$ cat src/rtl/hazard_scoreboard_if.sv
// ID-stage decode bundle into the hazard scoreboard and the stall/debug
// signals it returns to the controller.
interface hazard_scoreboard_if #(
   parameter int RW = 5,
   parameter int CW = 6
);
   logic          id_valid;
   logic          flush;
   logic [RW-1:0] id_rs;
   logic [RW-1:0] id_rt;
   logic          id_use_rs;
   logic          id_use_rt;
   logic          id_early;
   logic          id_store_rt;
   logic          id_regwrite;
   logic [RW-1:0] id_rw;
   logic [1:0]    id_class;
   logic          id_reads_hilo;
   logic          stall;
   logic [1:0]    stall_reason;
   logic          md_busy;
   logic [CW-1:0] md_cnt_o;

   modport master (
      output id_valid, flush, id_rs, id_rt, id_use_rs, id_use_rt, id_early,
             id_store_rt, id_regwrite, id_rw, id_class, id_reads_hilo,
      input  stall, stall_reason, md_busy, md_cnt_o
   );

   modport slave (
      input  id_valid, flush, id_rs, id_rt, id_use_rs, id_use_rt, id_early,
             id_store_rt, id_regwrite, id_rw, id_class, id_reads_hilo,
      output stall, stall_reason, md_busy, md_cnt_o
   );
endinterface

$ cat src/rtl/hazard_scoreboard.sv
// Latency-driven ID-stage stall generator: per-GPR countdown scoreboard plus
// a HI/LO multiply/divide occupancy counter.
module hazard_scoreboard #(
   parameter int NREG     = 32,
   parameter int RW       = $clog2(NREG),
   parameter int LOAD_LAT = 2,
   parameter int MUL_LAT  = 5,
   parameter int DIV_LAT  = 32,
   parameter int CW       = $clog2(((LOAD_LAT > MUL_LAT)
                                    ? ((LOAD_LAT > DIV_LAT) ? LOAD_LAT : DIV_LAT)
                                    : ((MUL_LAT > DIV_LAT) ? MUL_LAT : DIV_LAT)) + 1)
)(
   input logic            clk,
   input logic            rst,
   hazard_scoreboard_if.slave sb
);

   localparam logic [1:0]    CLASS_ALU  = 2'd0;
   localparam logic [1:0]    CLASS_LOAD = 2'd1;
   localparam logic [1:0]    CLASS_MUL  = 2'd2;
   localparam logic [1:0]    CLASS_DIV  = 2'd3;
   localparam logic [CW-1:0] ZERO_C     = {CW{1'b0}};
   localparam logic [CW-1:0] ONE_C      = CW'(1);
   localparam logic [CW-1:0] LOAD_C     = CW'(LOAD_LAT);
   localparam logic [CW-1:0] MUL_C      = CW'(MUL_LAT);
   localparam logic [CW-1:0] DIV_C      = CW'(DIV_LAT);
   localparam logic [RW-1:0] R0_C       = {RW{1'b0}};

   logic [CW-1:0] cnt_r [1:NREG-1];
   logic [CW-1:0] md_cnt_r;

   logic [CW-1:0] rs_cnt_s;
   logic [CW-1:0] rt_cnt_s;
   logic [CW-1:0] rs_thr_s;
   logic [CW-1:0] rt_thr_s;
   logic          rs_haz_s;
   logic          rt_haz_s;
   logic          gpr_haz_s;
   logic          hilo_haz_s;
   logic          md_op_s;
   logic          md_busy_s;
   logic          live_s;
   logic          stall_s;
   logic          issue_s;
   logic          gpr_wr_s;
   logic [CW-1:0] gpr_val_s;
   logic [CW-1:0] md_val_s;

   // Look up the scoreboard entries of both sources; index 0 reads as idle.
   always_comb begin
      rs_cnt_s = ZERO_C;
      rt_cnt_s = ZERO_C;
      for (int i = 1; i < NREG; i++) begin
         rs_cnt_s = (sb.id_rs == RW'(i)) ? cnt_r[i] : rs_cnt_s;
         rt_cnt_s = (sb.id_rt == RW'(i)) ? cnt_r[i] : rt_cnt_s;
      end
   end

   // Hazard thresholds, stall decision and producer write values.
   always_comb begin
      // A store's data operand can wait for the MEM bypass, so only a load
      // still further back than EX blocks it.
      rs_thr_s   = sb.id_early ? ZERO_C : ONE_C;
      rt_thr_s   = sb.id_early ? ZERO_C : (sb.id_store_rt ? LOAD_C : ONE_C);
      rs_haz_s   = sb.id_use_rs & (sb.id_rs != R0_C) & (rs_cnt_s > rs_thr_s);
      rt_haz_s   = sb.id_use_rt & (sb.id_rt != R0_C) & (rt_cnt_s > rt_thr_s);
      gpr_haz_s  = rs_haz_s | rt_haz_s;
      md_op_s    = (sb.id_class == CLASS_MUL) | (sb.id_class == CLASS_DIV);
      md_busy_s  = (md_cnt_r != ZERO_C);
      hilo_haz_s = md_busy_s & (sb.id_reads_hilo | md_op_s);
      live_s     = sb.id_valid & ~sb.flush;
      stall_s    = live_s & (gpr_haz_s | hilo_haz_s);
      issue_s    = live_s & ~stall_s;
      gpr_wr_s   = issue_s & sb.id_regwrite & ~md_op_s & (sb.id_rw != R0_C);
      gpr_val_s  = (sb.id_class == CLASS_LOAD) ? LOAD_C : ONE_C;
      md_val_s   = (sb.id_class == CLASS_MUL) ? MUL_C : DIV_C;
   end

   // GPR scoreboard: issue write has priority over the per-cycle countdown.
   always_ff @(posedge clk or posedge rst) begin
      if (rst) begin
         for (int i = 1; i < NREG; i++) begin
            cnt_r[i] <= ZERO_C;
         end
      end else begin
         for (int i = 1; i < NREG; i++) begin
            if (gpr_wr_s && (sb.id_rw == RW'(i))) begin
               cnt_r[i] <= gpr_val_s;
            end else if (cnt_r[i] != ZERO_C) begin
               cnt_r[i] <= cnt_r[i] - ONE_C;
            end else begin
               cnt_r[i] <= ZERO_C;
            end
         end
      end
   end

   // HI/LO occupancy; flush never cancels an MD op already issued.
   always_ff @(posedge clk or posedge rst) begin
      if (rst) begin
         md_cnt_r <= ZERO_C;
      end else if (issue_s && md_op_s) begin
         md_cnt_r <= md_val_s;
      end else if (md_cnt_r != ZERO_C) begin
         md_cnt_r <= md_cnt_r - ONE_C;
      end else begin
         md_cnt_r <= ZERO_C;
      end
   end

   assign sb.stall        = stall_s;
   assign sb.stall_reason = {live_s & hilo_haz_s, live_s & gpr_haz_s};
   assign sb.md_busy      = md_busy_s;
   assign sb.md_cnt_o     = md_cnt_r;

   // Keep the class encoding documented in one place.
   logic unused_alu_s;
   assign unused_alu_s = (sb.id_class == CLASS_ALU);

endmodule

$ cat src/flat_wrapper.sv
// flat-port wrapper written by rule: the top's interface ports become plain ports
module hazard_scoreboard_flat 
#(
   parameter int NREG     = 32,
   parameter int RW       = $clog2(NREG),
   parameter int LOAD_LAT = 2,
   parameter int MUL_LAT  = 5,
   parameter int DIV_LAT  = 32,
   parameter int CW       = $clog2(((LOAD_LAT > MUL_LAT)
                                    ? ((LOAD_LAT > DIV_LAT) ? LOAD_LAT : DIV_LAT)
                                    : ((MUL_LAT > DIV_LAT) ? MUL_LAT : DIV_LAT)) + 1)
)
  (clk, rst, sb_id_valid, sb_flush, sb_id_rs, sb_id_rt, sb_id_use_rs, sb_id_use_rt, sb_id_early, sb_id_store_rt, sb_id_regwrite, sb_id_rw, sb_id_class, sb_id_reads_hilo, sb_stall, sb_stall_reason, sb_md_busy, sb_md_cnt_o);
  hazard_scoreboard_if #(.RW(RW), .CW(CW)) sb_i ();
  input logic clk;
  input logic rst;
  input wire logic [$bits(sb_i.id_valid)-1:0] sb_id_valid;
  input wire logic [$bits(sb_i.flush)-1:0] sb_flush;
  input wire logic [$bits(sb_i.id_rs)-1:0] sb_id_rs;
  input wire logic [$bits(sb_i.id_rt)-1:0] sb_id_rt;
  input wire logic [$bits(sb_i.id_use_rs)-1:0] sb_id_use_rs;
  input wire logic [$bits(sb_i.id_use_rt)-1:0] sb_id_use_rt;
  input wire logic [$bits(sb_i.id_early)-1:0] sb_id_early;
  input wire logic [$bits(sb_i.id_store_rt)-1:0] sb_id_store_rt;
  input wire logic [$bits(sb_i.id_regwrite)-1:0] sb_id_regwrite;
  input wire logic [$bits(sb_i.id_rw)-1:0] sb_id_rw;
  input wire logic [$bits(sb_i.id_class)-1:0] sb_id_class;
  input wire logic [$bits(sb_i.id_reads_hilo)-1:0] sb_id_reads_hilo;
  output wire logic [$bits(sb_i.stall)-1:0] sb_stall;
  output wire logic [$bits(sb_i.stall_reason)-1:0] sb_stall_reason;
  output wire logic [$bits(sb_i.md_busy)-1:0] sb_md_busy;
  output wire logic [$bits(sb_i.md_cnt_o)-1:0] sb_md_cnt_o;
  assign sb_i.id_valid = sb_id_valid;
  assign sb_i.flush = sb_flush;
  assign sb_i.id_rs = sb_id_rs;
  assign sb_i.id_rt = sb_id_rt;
  assign sb_i.id_use_rs = sb_id_use_rs;
  assign sb_i.id_use_rt = sb_id_use_rt;
  assign sb_i.id_early = sb_id_early;
  assign sb_i.id_store_rt = sb_id_store_rt;
  assign sb_i.id_regwrite = sb_id_regwrite;
  assign sb_i.id_rw = sb_id_rw;
  assign sb_i.id_class = sb_id_class;
  assign sb_i.id_reads_hilo = sb_id_reads_hilo;
  assign sb_stall = sb_i.stall;
  assign sb_stall_reason = sb_i.stall_reason;
  assign sb_md_busy = sb_i.md_busy;
  assign sb_md_cnt_o = sb_i.md_cnt_o;
  hazard_scoreboard #(.NREG(NREG), .RW(RW), .LOAD_LAT(LOAD_LAT), .MUL_LAT(MUL_LAT), .DIV_LAT(DIV_LAT), .CW(CW)) u_core (.clk(clk), .rst(rst), .sb(sb_i));
endmodule
$ cat config.mk
export PLATFORM = ihp-sg13g2
export DESIGN_NAME = hazard_scoreboard_flat
export DESIGN_NICKNAME = d
export VERILOG_FILES = /design/src/rtl/hazard_scoreboard_if.sv /design/src/rtl/hazard_scoreboard.sv /design/src/flat_wrapper.sv
export SDC_FILE = /design/constraint.sdc
export NUM_CORES = 1
export LEC_CHECK = 0
export ABC_AREA = 1
export BUFFER_PORTS_ARGS = -buffer_cell sg13g2_buf_4
export CAP_MARGIN = 30
export CORE_UTILIZATION = 50
export CTS_CLUSTER_SIZE = 4
export DETAILED_ROUTE_END_ITERATION = 16
export PLACE_DENSITY = 0.66
export SYNTH_ARGS = -nofsm -noshare
export SYNTH_HDL_FRONTEND = slang
export SYNTH_SLANG_ARGS = --single-unit
$ cat constraint.sdc
create_clock -name clk -period 6.2 [get_ports clk]
set_clock_uncertainty 0.05 [all_clocks]
set_input_delay 1.24 -clock clk [delete_from_list [all_inputs] [get_ports clk]]
set_output_delay 1.24 -clock clk [all_outputs]
set_load 0.01 [all_outputs]
Yosys cells after proc, flatten, opt, wreduce, memory -nomap -nowiden
Index checks and enable logic that the tools add are counted.

Output and inout bits: 10. Flip-flop bits (word level): 192. Logic and storage cells: 380. Input bits: 27.

$lt $le $gt $ge: 2. Eq/ne operators: 96. Muxes and demuxes: 131. Add/sub/neg operators: 32. Reduce and logical (&&, ||, !) cells: 67. Bitwise operators: 20.

Operators by type and width (count): $mux 6 (128); $eq 5x5->1 const B (48); $reduce_bool 6->1 (32); $sub 6x1->6 const B (32); $eq 5x4->1 const B (24); $eq 5x3->1 const B (12); $logic_and 1x1->1 (32); $eq 5x2->1 const B (6); $eq 5x1->1 const B (3); $reduce_bool 5->1 (3); $and 1x1->1 (13); $gt 6x6->1 (2); $eq 2x2->1 const B (2); $mux 2 (2); $or 1x1->1 (4); $not 1->1 (3); $eq 2x1->1 const B (1); $mux 1 (1).

Longest topological paths before layout
Gate-level depths: netlist (run 1).

Word-level depth: 44. Gate-level depth with buffers: 26. Mapped depth without buffers: 20.

Worst setup path after synthesis (run 1)
OpenSTA, ideal clock, no wires.

Path kind: input to output. Start: input port sb_id_rt[0]. End: output port sb_stall. Stages: 18. Arrival: 2.327 ns. Setup slack: 2.583 ns. Path buffers: 3. Required time: 4.910 ns. Cells stage by stage: buf_16 -> nand2_2 -> buf_16 -> nor2_2 -> buf_8 -> nand2_2 -> nor2_2 -> nor2_2 -> nand2_2 -> nor2_2 -> nand2_2 -> nor2_2 -> nand2_2 -> nor2_2 -> nand3_1 -> nand2_2 -> a21oi_1 -> nand2b_1.

Word-level cells in the longest chain between the ends: 37. Elaborated cells on any way between the ends: 69. Those cells by class: 1 x order compare; 31 x eq/ne; 31 x mux; 5 x bitwise; 1 x reduce/logical.

Ends and longest elaborated chain: start: declaration (line flat_wrapper.sv:20) `input wire logic [$bits(sb_i.id_rt)-1:0] sb_id_rt;`; $eq 5x1->1 (line hazard_scoreboard.sv:55) `rt_cnt_s = (sb.id_rt == RW'(i)) ? cnt_r[i] : rt_cnt_s;`; $mux 6 (31 in series) (line hazard_scoreboard.sv:55); $gt 6x6->1 (line hazard_scoreboard.sv:66) `rt_haz_s = sb.id_use_rt & (sb.id_rt != R0_C) & (rt_cnt_s > rt_thr_s);`; $and 1x1->1 (*) (line hazard_scoreboard.sv:66); $or 1x1->1 (*) (line hazard_scoreboard.sv:67) `gpr_haz_s = rs_haz_s | rt_haz_s;`; $or 1x1->1 (*) (line hazard_scoreboard.sv:72) `stall_s = live_s & (gpr_haz_s | hilo_haz_s);`; $and 1x1->1 (*) (line hazard_scoreboard.sv:72); end: declaration (line flat_wrapper.sv:29) `output wire logic [$bits(sb_i.stall)-1:0] sb_stall;`.

Every way passes the cells marked *; elsewhere a longest branch is shown, timed or not.

Worst setup path in the final report (run 1)
Start: input port sb_id_rt[4]. End: output port sb_stall.

The elaborated chain is that of the path after synthesis.

==> results of run 1 <==
worst max path at each step:
stage                                            to  cells past startpoint   startpoint  slack, ns
after floorplan           u_core.cnt_r[0]$_DFF_PP0_                      1          rst       1.45
after global placement                     sb_stall                     18  sb_id_rt[4]       1.83
after detailed placement                   sb_stall                     18  sb_id_rt[4]       1.81
after CTS                                  sb_stall                     18  sb_id_rt[4]       1.80
after global routing                       sb_stall                     18  sb_id_rt[4]       1.63
final                                      sb_stall                     18  sb_id_rt[4]       1.70
routing by layer:
metal,vias up,global-route usage [%]
Metal2,5992,27.28
Metal3,580,19.46
Metal4,31,0.9539
Metal5,-,0.01513
Metal1,6411,-
metrics by stage:
step	cell area [um2]	hold WS, ns	power, mW	setup slack, ns	cells
finish	26240	0.2554	5.478	1.702	2051
global route	26240	0.2671	5.768	1.634	2051
CTS	26240	0.2541	5.463	1.800	2051
detailed placement	24740	0.2451	4.284	1.805	2002
global placement	24740	0.2432	4.240	1.831	2002
floorplan	25610	0.2207	3.917	1.445	2023
flip-flops by register name, summed over array words and instances, names as in the netlist:
signal,count
u_core.sb.md_cnt_o,6
u_core.cnt_r,186
cell usage after synthesis (all sizes together):
master | instances | area [um2]
nand3b | 2 | 25.40
o21ai | 139 | 1261
nor3 | 81 | 843.7
inv | 276 | 1791
xor2 | 28 | 406.4
a21oi | 100 | 939.9
nand3 | 64 | 580.6
dfrbpq | 192 | 9406
nor2b | 28 | 268.5
nor2 | 506 | 4166
a22oi | 2 | 21.70
nand2b | 16 | 145.2
nand2 | 436 | 3542
buf | 120 | 1854
and2 | 2 | 18.14
nor4 | 3 | 32.66
xnor2 | 2 | 29.03
nand4 | 26 | 283.0
where the power goes:
group / internal (mW) / switching (mW)
combinational: 0.596 / 0.804
sequential: 2.44 / 0.460
clock: 0.767 / 0.408
total: 3.80 / 1.67
logic make-up (layout without fill, tap and decap cells):
group	Yosys count	count (layout)	synth area share (%)
simple gates	1164	1164	38.67
buf+inv	396	424	14.23
compound gates	241	241	8.677
flops	192	192	36.72
xor+xnor	30	30	1.700
area by class of cell:
cell class / instances / area (um2)
Clock buffer: 49 / 1504
Fill cell: 2986 / 24070
Multi-Input combinational cell: 1435 / 12560
Inverter: 276 / 1791
Timing Repair Buffer: 99 / 979.8
Sequential cell: 192 / 9406
worst min-delay path, delay by kind of cell, from the launching register on:
| kind | cells | cell delay, ns |
|---|---|---|
| flip-flops | 1 | 0.18 |
| AO/OA/AOI/OAI | 2 | 0.10 |
==> out/qor.yml, run 1 <==
clock_tree:
  clk_latency_ns: 0.39
  cts.sinks: 192
  tritoncts: "done"
  clockBufferDepth: 3
  postCtsSetupBuffers: 0
  holdBufCountCts: 0
  cts_resized: 0
  h-tree-depth: 5
  clkTransAtPathRegs_ns: 0.03
  cts_buffers: 49
  root_buffer: "buf_8"
hold_path:
  hold_start: "u_core.cnt_r[164]$_DFF_PP0_"
  holdPathEnd: "u_core.cnt_r[164]$_DFF_PP0_"
  hold_path_depth: 2
  hp-class: "flip-flop to flip-flop"
global_routing:
  first_global_vias: 12520
  grt_max_degree: 17
  grt_pass1_wl_um: 90480
  antenna_found_initial: 0
  track_usage_pct: 11.72
  grt-ovfl-total: 0
power_and_ir_drop:
  leakage_nw: 1640
  ir_worst_vdd_v: 0.003400
  cellPowerDensity_nw_per_um2: 208.7
worst_setup_path:
  crit_buf_inv: 5
  max_stage_delay_ns: 0.27
  endpoint_kind: "primary output"
  r2r-end: "u_core.cnt_r[175]$_DFF_PP0_"
  startpoint_type: "input pin"
  reg2reg_from: "u_core.cnt_r[21]$_DFF_PP0_"
  required_ns: 4.91
  cpMostUsedCell: "nor2_2"
  critical-path-slowest-cell: "nor2_1"
  cp_top_family: "simple AND/OR/NAND/NOR gates"
  critPathArrivalTime_ns: 3.21
  crit_fanout: 8
  crit_type: "input pin to primary output"
  r2r_slack_ns: 3.37
  crit_chain: "buf_4 -> buf_1 -> buf_1 -> buf_1 -> nand3_1 -> nor2_1 -> nor2_2 -> nand2_1 -> nor2_2 -> nand2_2 -> nor2_2 -> nand2_2 -> nor2_2 -> nand3_1 -> nand2_2 -> a21oi_1 -> nand2b_1 -> buf_4"
  r2r_cells: 16
detailed_routing:
  vias: 13010
  drtIter0Drc: 1094
  wl_metal2_um: 27840
  drc: 0
  wl_per_cell_um: 29.65
  metal4_length_um: 4815
  post_drt_via_cell_ratio: 6.345
  topRoutingLayerUsed: "Metal5"
  wirelength_um: 60820
  drtPass1Iterations: 5
  wl_metal3_um: 27850
  ant_nets: 0
synthesis:
  ys_warn_count: 1
  synth_cell_types: 30
  synth_area_per_cell_um2: 12.66
  syn_nets: 2050
  syn_area_um2: 25610
  ys_seq_area_share_pct: 36.72
  synthCells: 2023
  ys_seq_elements: 192
die:
  rows: 59
  die_area_um2: 68300
  core_area_um2: 50310
  die_h_um: 261.3
  initial_utilization_pct: 50.91
  tap_cells: 0
  ios: 37
  die_w_um: 261.3
job:
  maxCapViolations: 0
cells_and_area:
  fin_util_pct: 52.16
  fin_nets: 2080
  area_growth_pct: 2.458
  diodes: 0
  final_common_cell: "nor2_1"
  drive_gt1_share_pct: 19.65
  final_cell_mix: "370 x nor2_1, 332 x nand2_1, 223 x inv_1, 192 x dfrbpq_1, 139 x o21ai_1"
sta:
  tightest_slew_ns: 0.5009
  rsz0062_at_grt: "no"
  tns_ns: 0
  hold_viol_final: 0
  finalCritPeriodShare_pct: 72.55
  fmax_mhz: 222.3
  fin_crit_ns: 4.498
  maxSlewViolCount: 0
  setup_viol: 0
  slew_headroom_pct: 80.02
  drv_fanout: 1
run_status:
  status: "finished with violations"
  violations: "max-fanout violations"
placed_design:
  dpl.hpwl_um: 50410
  gp_congestion: 0.6051
  place.port_buffers: 36
(Power assumes the default switching activity.)
==> inputs of run 2 (changes only) <==
- clock period: 6.2 -> 4.2 ns (I/O delays scaled with it)
==> run 2 against run 1 <==
Against the previous run: the run still ends with max-fanout violations unresolved; global-route usage grew 0.11 points; routed wire length grew 0.86%; design area grew 0.15%; combinational power grew 50%; critical path depth shrank 1; largest power group unchanged; highest routed layer unchanged.
==> out/qor.yml, run 2 (same netlist as run 1, synthesis figures left out) <==
run_status:
  status: "finished with violations"
  violations: "max-fanout violations"
die:
  rows: 59  # unchanged
  die_h_um: 261.3  # unchanged
  core_area_um2: 50310  # unchanged
  initial_utilization_pct: 50.91  # unchanged
  tap_cells: 0  # unchanged
  ios: 37  # unchanged
  die_w_um: 261.3  # unchanged
  die_area_um2: 68300  # unchanged
worst_setup_path:
  endpoint_kind: "primary output"
  crit_chain: "buf_4 -> nor2_2 -> buf_1 -> nand3_1 -> nor2_1 -> nor2_2 -> nand2_1 -> nor2_2 -> nand2_2 -> nor2_2 -> nand2_2 -> nor2_2 -> nand3_1 -> nand2_2 -> a21oi_1 -> nand2b_1 -> buf_4"
  critPathArrivalTime_ns: 2.71  # -0.50 ns
  startpoint_type: "input pin"
  critical-path-slowest-cell: "nand3_1"
  max_stage_delay_ns: 0.34  # +0.07 ns
  cp_top_family: "simple AND/OR/NAND/NOR gates"
  crit_buf_inv: 3  # -2
  required_ns: 3.31  # -1.60 ns
  crit_type: "input pin to primary output"
  crit_fanout: 8  # unchanged
  cpMostUsedCell: "nor2_2"
detailed_routing:
  wl_metal3_um: 27850  # about the same
  vias: 13130  # +0.87%
  topRoutingLayerUsed: "Metal5"
  drtIter0Drc: 1069  # -2.3%
  drtPass1Iterations: 5  # unchanged
  wirelength_um: 61350  # +0.86%
  drc: 0  # unchanged
  wl_metal2_um: 28320  # +1.7%
  wl_per_cell_um: 29.87  # +0.72%
  post_drt_via_cell_ratio: 6.391  # +0.72%
  metal4_length_um: 5063  # +5.2%
  ant_nets: 0  # unchanged
clock_tree:
  holdBufCountCts: 0  # unchanged
  cts.sinks: 192  # unchanged
  root_buffer: "buf_8"
  postCtsSetupBuffers: 0  # unchanged
  clk_latency_ns: 0.38  # about the same
  clkTransAtPathRegs_ns: 0.03  # about the same
  tritoncts: "done"
  h-tree-depth: 5  # unchanged
  cts_resized: 0  # unchanged
  cts_buffers: 49  # unchanged
  clockBufferDepth: 3  # unchanged
cells_and_area:
  final_common_cell: "nor2_1"
  layout.cells.non_filler: 2054  # +0.15%
  area_growth_pct: 2.614
  fin_nets: 2083  # +0.14%
  diodes: 0  # unchanged
  final_cell_mix: "370 x nor2_1, 332 x nand2_1, 222 x inv_1, 192 x dfrbpq_1, 139 x o21ai_1"
  top_register: "u_core.cnt_r"
  largest_reg_flops: 186  # unchanged
  drive_gt1_share_pct: 19.81  # +0.17 points
sta:
  fin_crit_ns: 3.598
  tns_ns: 0  # unchanged
  finalCritPeriodShare_pct: 85.66
  tightest_slew_ns: 0.4015  # -0.09940 ns
  slew_headroom_pct: 83.99  # +4.0 points
  maxSlewViolCount: 0  # unchanged
  drv_fanout: 1  # unchanged
  holdWs_ns: 0.2542  # -0.001175 ns
  fmax_mhz: 278.0
  rsz0062_at_grt: "no"
  hold_viol_final: 0  # unchanged
  worst_slack_ns: 0.6023  # -1.100 ns
  setup_viol: 0  # unchanged
global_routing:
  first_global_vias: 12560  # +0.34%
  track_usage_pct: 11.83  # +0.11 points
  grt_pass1_wl_um: 91430  # +1.1%
  grt_max_degree: 17  # unchanged
  grt-ovfl-total: 0  # unchanged
  antenna_found_initial: 0  # unchanged
placed_design:
  place.port_buffers: 36  # unchanged
  dp.cells: 2005  # +0.15%
  gp_congestion: 0.5978  # -1.2%
  dp_slack_ns: 0.6334  # -1.172 ns
  dpl.hpwl_um: 50590  # +0.37%
job:
  maxCapViolations: 0  # unchanged
power_and_ir_drop:
  cellPowerDensity_nw_per_um2: 308.1  # +48%
  ir_worst_vdd_v: 0.007583  # +120%
  leakage_nw: 1622  # -1.1%
  finalPower_mw: 8.098  # +48%
hold_path:
  hp-class: "flip-flop to flip-flop"
==> run 2: cell types whose count changed in the layout (fill, tap and decap cells not counted) <==
| cell | previous run | this run |
|---|---|---|
| inv_2 | 18 | 19 |
| buf_4 | 36 | 38 |
| buf_2 | 0 | 1 |
| inv_1 | 223 | 222 |
==> run 2: worst paths after layout <==
kind	slack, ns	to	depth (start not counted)	from
worst min register to register	0.25	u_core.cnt_r[140]$_DFF_PP0_	2	u_core.cnt_r[140]$_DFF_PP0_
worst min-delay path	0.25	u_core.cnt_r[140]$_DFF_PP0_	2	u_core.cnt_r[140]$_DFF_PP0_
min in group asynchronous	0.72	u_core.cnt_r[152]$_DFF_PP0_	2	rst
worst max register to register	1.50	u_core.cnt_r[37]$_DFF_PP0_	16	u_core.cnt_r[21]$_DFF_PP0_
max in group asynchronous	2.40	u_core.cnt_r[140]$_DFF_PP0_	6	rst
worst max-delay path	0.60	sb_stall	17	sb_id_rt[1]
==> run 2: layout make-up <==
cell class / count / area, um2
clock buffers: 49 / 1504
fillers: 3044 / 24030
inverters: 276 / 1793
multi-input cells: 1435 / 12560
flip-flops and latches: 192 / 9406
repair buffers: 102 / 1018
==> run 2: power breakdown <==
group | internal [mW] | total, mW | switching [mW]
clock | 1.13 | 1.71 | 0.580
combinational | 0.881 | 2.10 | 1.22
sequential | 3.61 | 4.28 | 0.676
total | 5.62 | 8.10 | 2.48
==> run 2: tightest hold or removal path: stages, from the launching register on <==
cell and delay [ns]:
dfrbpq_1 0.17, o21ai_1 0.04, a21oi_1 0.06
==> run 2: per-layer routing <==
metal / track usage, % / vias up
Metal1: - / 6448
Metal2: 28.65 / 6055
Metal3: 19.17 / 609
Metal4: 0.4864 / 15
Metal5: 0 / -
==> run 2: stage by stage <==
step / instance area, um2 / util [%]
after floorplan: 25620 / -
after global placement: 24780 / 49.25
after detailed placement: 24780 / 49.25
after CTS: 26280 / 52.24
after global routing: 26280 / 52.24
final: 26280 / 52.24
==> inputs of run 3 (changes only) <==
- CTS_BUF_LIST: default -> sg13g2_buf_16
==> run 3 against run 2 <==
Against the previous run: the flow still finishes with violations (max-fanout violations); combinational power is essentially flat; utilization up 1.4 points; hold slack got worse by 0.0021 ns; non-clock buffer count is the same; via count shrank 0.59%; highest routed layer unchanged; largest cell class unchanged; critical path type unchanged; maximum frequency grew 0.11%; critical path depth unchanged; clock power grew 38%; count of clock-buffer cells in the layout is the same; setup slack gained 0.0040 ns; die area unchanged.
==> out/qor.yml, run 3 (same netlist as run 1, synthesis figures left out) <==
run_status:
  status: "finished with violations"
  violations: "max-fanout violations"
clock_tree:
  cts_buffers: 49  # unchanged
  holdBufCountCts: 0  # unchanged
  tritoncts: "done"
  cts.sinks: 192  # unchanged
  clockBufferDepth: 3  # unchanged
  h-tree-depth: 5  # unchanged
  root_buffer: "buf_16"
  cts_resized: 0  # unchanged
  clk_latency_ns: 0.30  # -0.08 ns
  postCtsSetupBuffers: 0  # unchanged
  clkTransAtPathRegs_ns: 0.02  # about the same
worst_setup_path:
  cpMostUsedCell: "nor2_2"
  startpoint_type: "input pin"
  required_ns: 3.31  # about the same
  r2r-end: "u_core.cnt_r[37]$_DFF_PP0_"
  endpoint_kind: "primary output"
  max_stage_delay_ns: 0.32  # -0.02 ns
  reg2reg_from: "u_core.cnt_r[21]$_DFF_PP0_"
  critPathArrivalTime_ns: 2.70  # about the same
  r2r_slack_ns: 1.49  # about the same
  critical-path-slowest-cell: "nand3_1"
  crit_chain: "buf_4 -> nor2_2 -> buf_1 -> nand3_1 -> nor2_1 -> nor2_2 -> nand2_1 -> nor2_2 -> nand2_2 -> nor2_2 -> nand2_2 -> nor2_2 -> nand3_1 -> nand2_2 -> a21oi_1 -> nand2b_1 -> buf_4"
  crit_fanout: 8  # unchanged
  crit_type: "input pin to primary output"
  r2r_cells: 16  # unchanged
power_and_ir_drop:
  netSwitchingFraction_pct: 29.35  # -1.3 points
  cellPowerDensity_nw_per_um2: 324.0  # +5.2%
  p_sw_mw: 2.568  # +3.6%
  combinationalPowerShare_pct: 24.0  # -2.0 points
  p_int_mw: 6.180  # +10%
  pwr-share-clk_pct: 27.0  # +5.9 points
  pwr-share-seq_pct: 49.0  # -3.9 points
  leakage_nw: 1603  # -1.2%
  finalPower_mw: 8.749  # +8.0%
  ir_worst_vdd_v: 0.005063  # -33%
sta:
  tns_ns: 0  # unchanged
  finalCritPeriodShare_pct: 85.57  # -0.095 points
  setup_viol: 0  # unchanged
  slew_headroom_pct: 84.06  # about the same
  fmax_mhz: 278.3  # +0.11%
  drv_fanout: 1  # unchanged
  tightest_slew_ns: 0.3996  # -0.001869 ns
  rsz0062_at_grt: "no"
  holdWs_ns: 0.2522  # -0.002073 ns
  fin_crit_ns: 3.594  # -0.003986 ns
  hold_viol_final: 0  # unchanged
  maxSlewViolCount: 0  # unchanged
global_routing:
  first_global_vias: 12630  # +0.56%
  grt_max_degree: 17  # unchanged
  grt_pass1_wl_um: 91570  # +0.15%
  track_usage_pct: 11.85  # +0.020 points
  antenna_found_initial: 0  # unchanged
  grt-ovfl-total: 0  # unchanged
hold_path:
  hold_start: "u_core.cnt_r[140]$_DFF_PP0_"
  holdPathEnd: "u_core.cnt_r[140]$_DFF_PP0_"
  hp-class: "flip-flop to flip-flop"
  hold_path_depth: 2  # unchanged
cells_and_area:
  largest_reg_flops: 186  # unchanged
  final_common_cell: "nor2_1"
  multi_input_area_um2: 12560  # unchanged
  drive_gt1_share_pct: 19.81  # unchanged
  fin_area_um2: 27000  # +2.7%
  final.fill_count: 2975  # -2.3%
  regArea_um2: 9406  # unchanged
  top_register: "u_core.cnt_r"
  fin_nets: 2083  # unchanged
  final_cell_mix: "370 x nor2_1, 332 x nand2_1, 222 x inv_1, 192 x dfrbpq_1, 139 x o21ai_1"
  diodes: 0  # unchanged
  area_growth_pct: 5.419
detailed_routing:
  wirelength_um: 61290  # about the same
  ant_nets: 0  # unchanged
  vias: 13050  # -0.59%
  wl_per_cell_um: 29.84  # about the same
  post_drt_via_cell_ratio: 6.353  # -0.59%
  drtIter0Drc: 1196  # +12%
  drtPass1Iterations: 5  # unchanged
  drc: 0  # unchanged
die:
  die_area_um2: 68300  # unchanged
  die_h_um: 261.3  # unchanged
  core_area_um2: 50310  # unchanged
  ios: 37  # unchanged
  rows: 59  # unchanged
  die_w_um: 261.3  # unchanged
  tap_cells: 0  # unchanged
  initial_utilization_pct: 50.91  # unchanged
placed_design:
  dpl_cell_area_um2: 24780  # unchanged
  dpl.hpwl_um: 50590  # unchanged
  gp_congestion: 0.5978  # unchanged
  place.port_buffers: 36  # unchanged
job:
  maxCapViolations: 0  # unchanged
-- run 3: cell types whose count changed in the layout (fill, tap and decap cells not counted) --
cell and delta:
buf_16 +33, buf_8 -33
-- run 3: final cells by class --
cell class                 count  area share, %
clock buffer                  49          8.231
sequential                   192          34.83
inverter                     276          6.639
timing repair buffer         102          3.770
multi-input combinational   1435          46.53
-- run 3: worst max path at each step --
| stage | start | endpoint | slack [ns] | cells after the start |
|---|---|---|---|---|
| after floorplan | sb_id_rt[0] | sb_stall | 1.38 | 18 |
| after CTS | sb_id_rt[1] | sb_stall | 0.69 | 17 |
| after detailed placement | sb_id_rt[4] | u_core.cnt_r[37]$_DFF_PP0_ | 0.63 | 18 |
| after global routing | sb_id_rt[1] | sb_stall | 0.52 | 17 |
| after global placement | sb_id_rt[1] | sb_stall | 0.69 | 17 |
| final | sb_id_rt[1] | sb_stall | 0.61 | 17 |
-- run 3: critical path: cells and delay by family --
family	cells	cell delay, ns
and+or+nand+nor	13	1.32
buffers and inverters	3	0.41
AOI/OAI and AO/OA	1	0.12
-- run 3: through the flow --
step                      setup WS [ns]  util, %  instances
after floorplan                   1.383        -       2023
after global placement           0.6875    49.25       2005
after detailed placement         0.6334    49.25       2005
after CTS                        0.6915    53.67       2054
after global routing             0.5208    53.67       2054
final                            0.6062    53.67       2054
-- run 3: routing by layer --
metal / routed length [um] / GRT usage [%]
Metal2: 28480 / 28.53
Metal5: 351 / 0.1563
Metal3: 27570 / 19.03
Metal4: 4891 / 0.6759
-- run 3: power by group through the flow --
stage / clock (mW) / combinational, mW / sequential (mW)
after global routing: 2.46 / 2.37 / 4.36
after floorplan: 0 / 1.93 / 3.84
after CTS: 2.38 / 2.08 / 4.28
after detailed placement: 0 / 2.06 / 4.29
final: 2.36 / 2.10 / 4.28
after global placement: 0 / 1.99 / 4.27
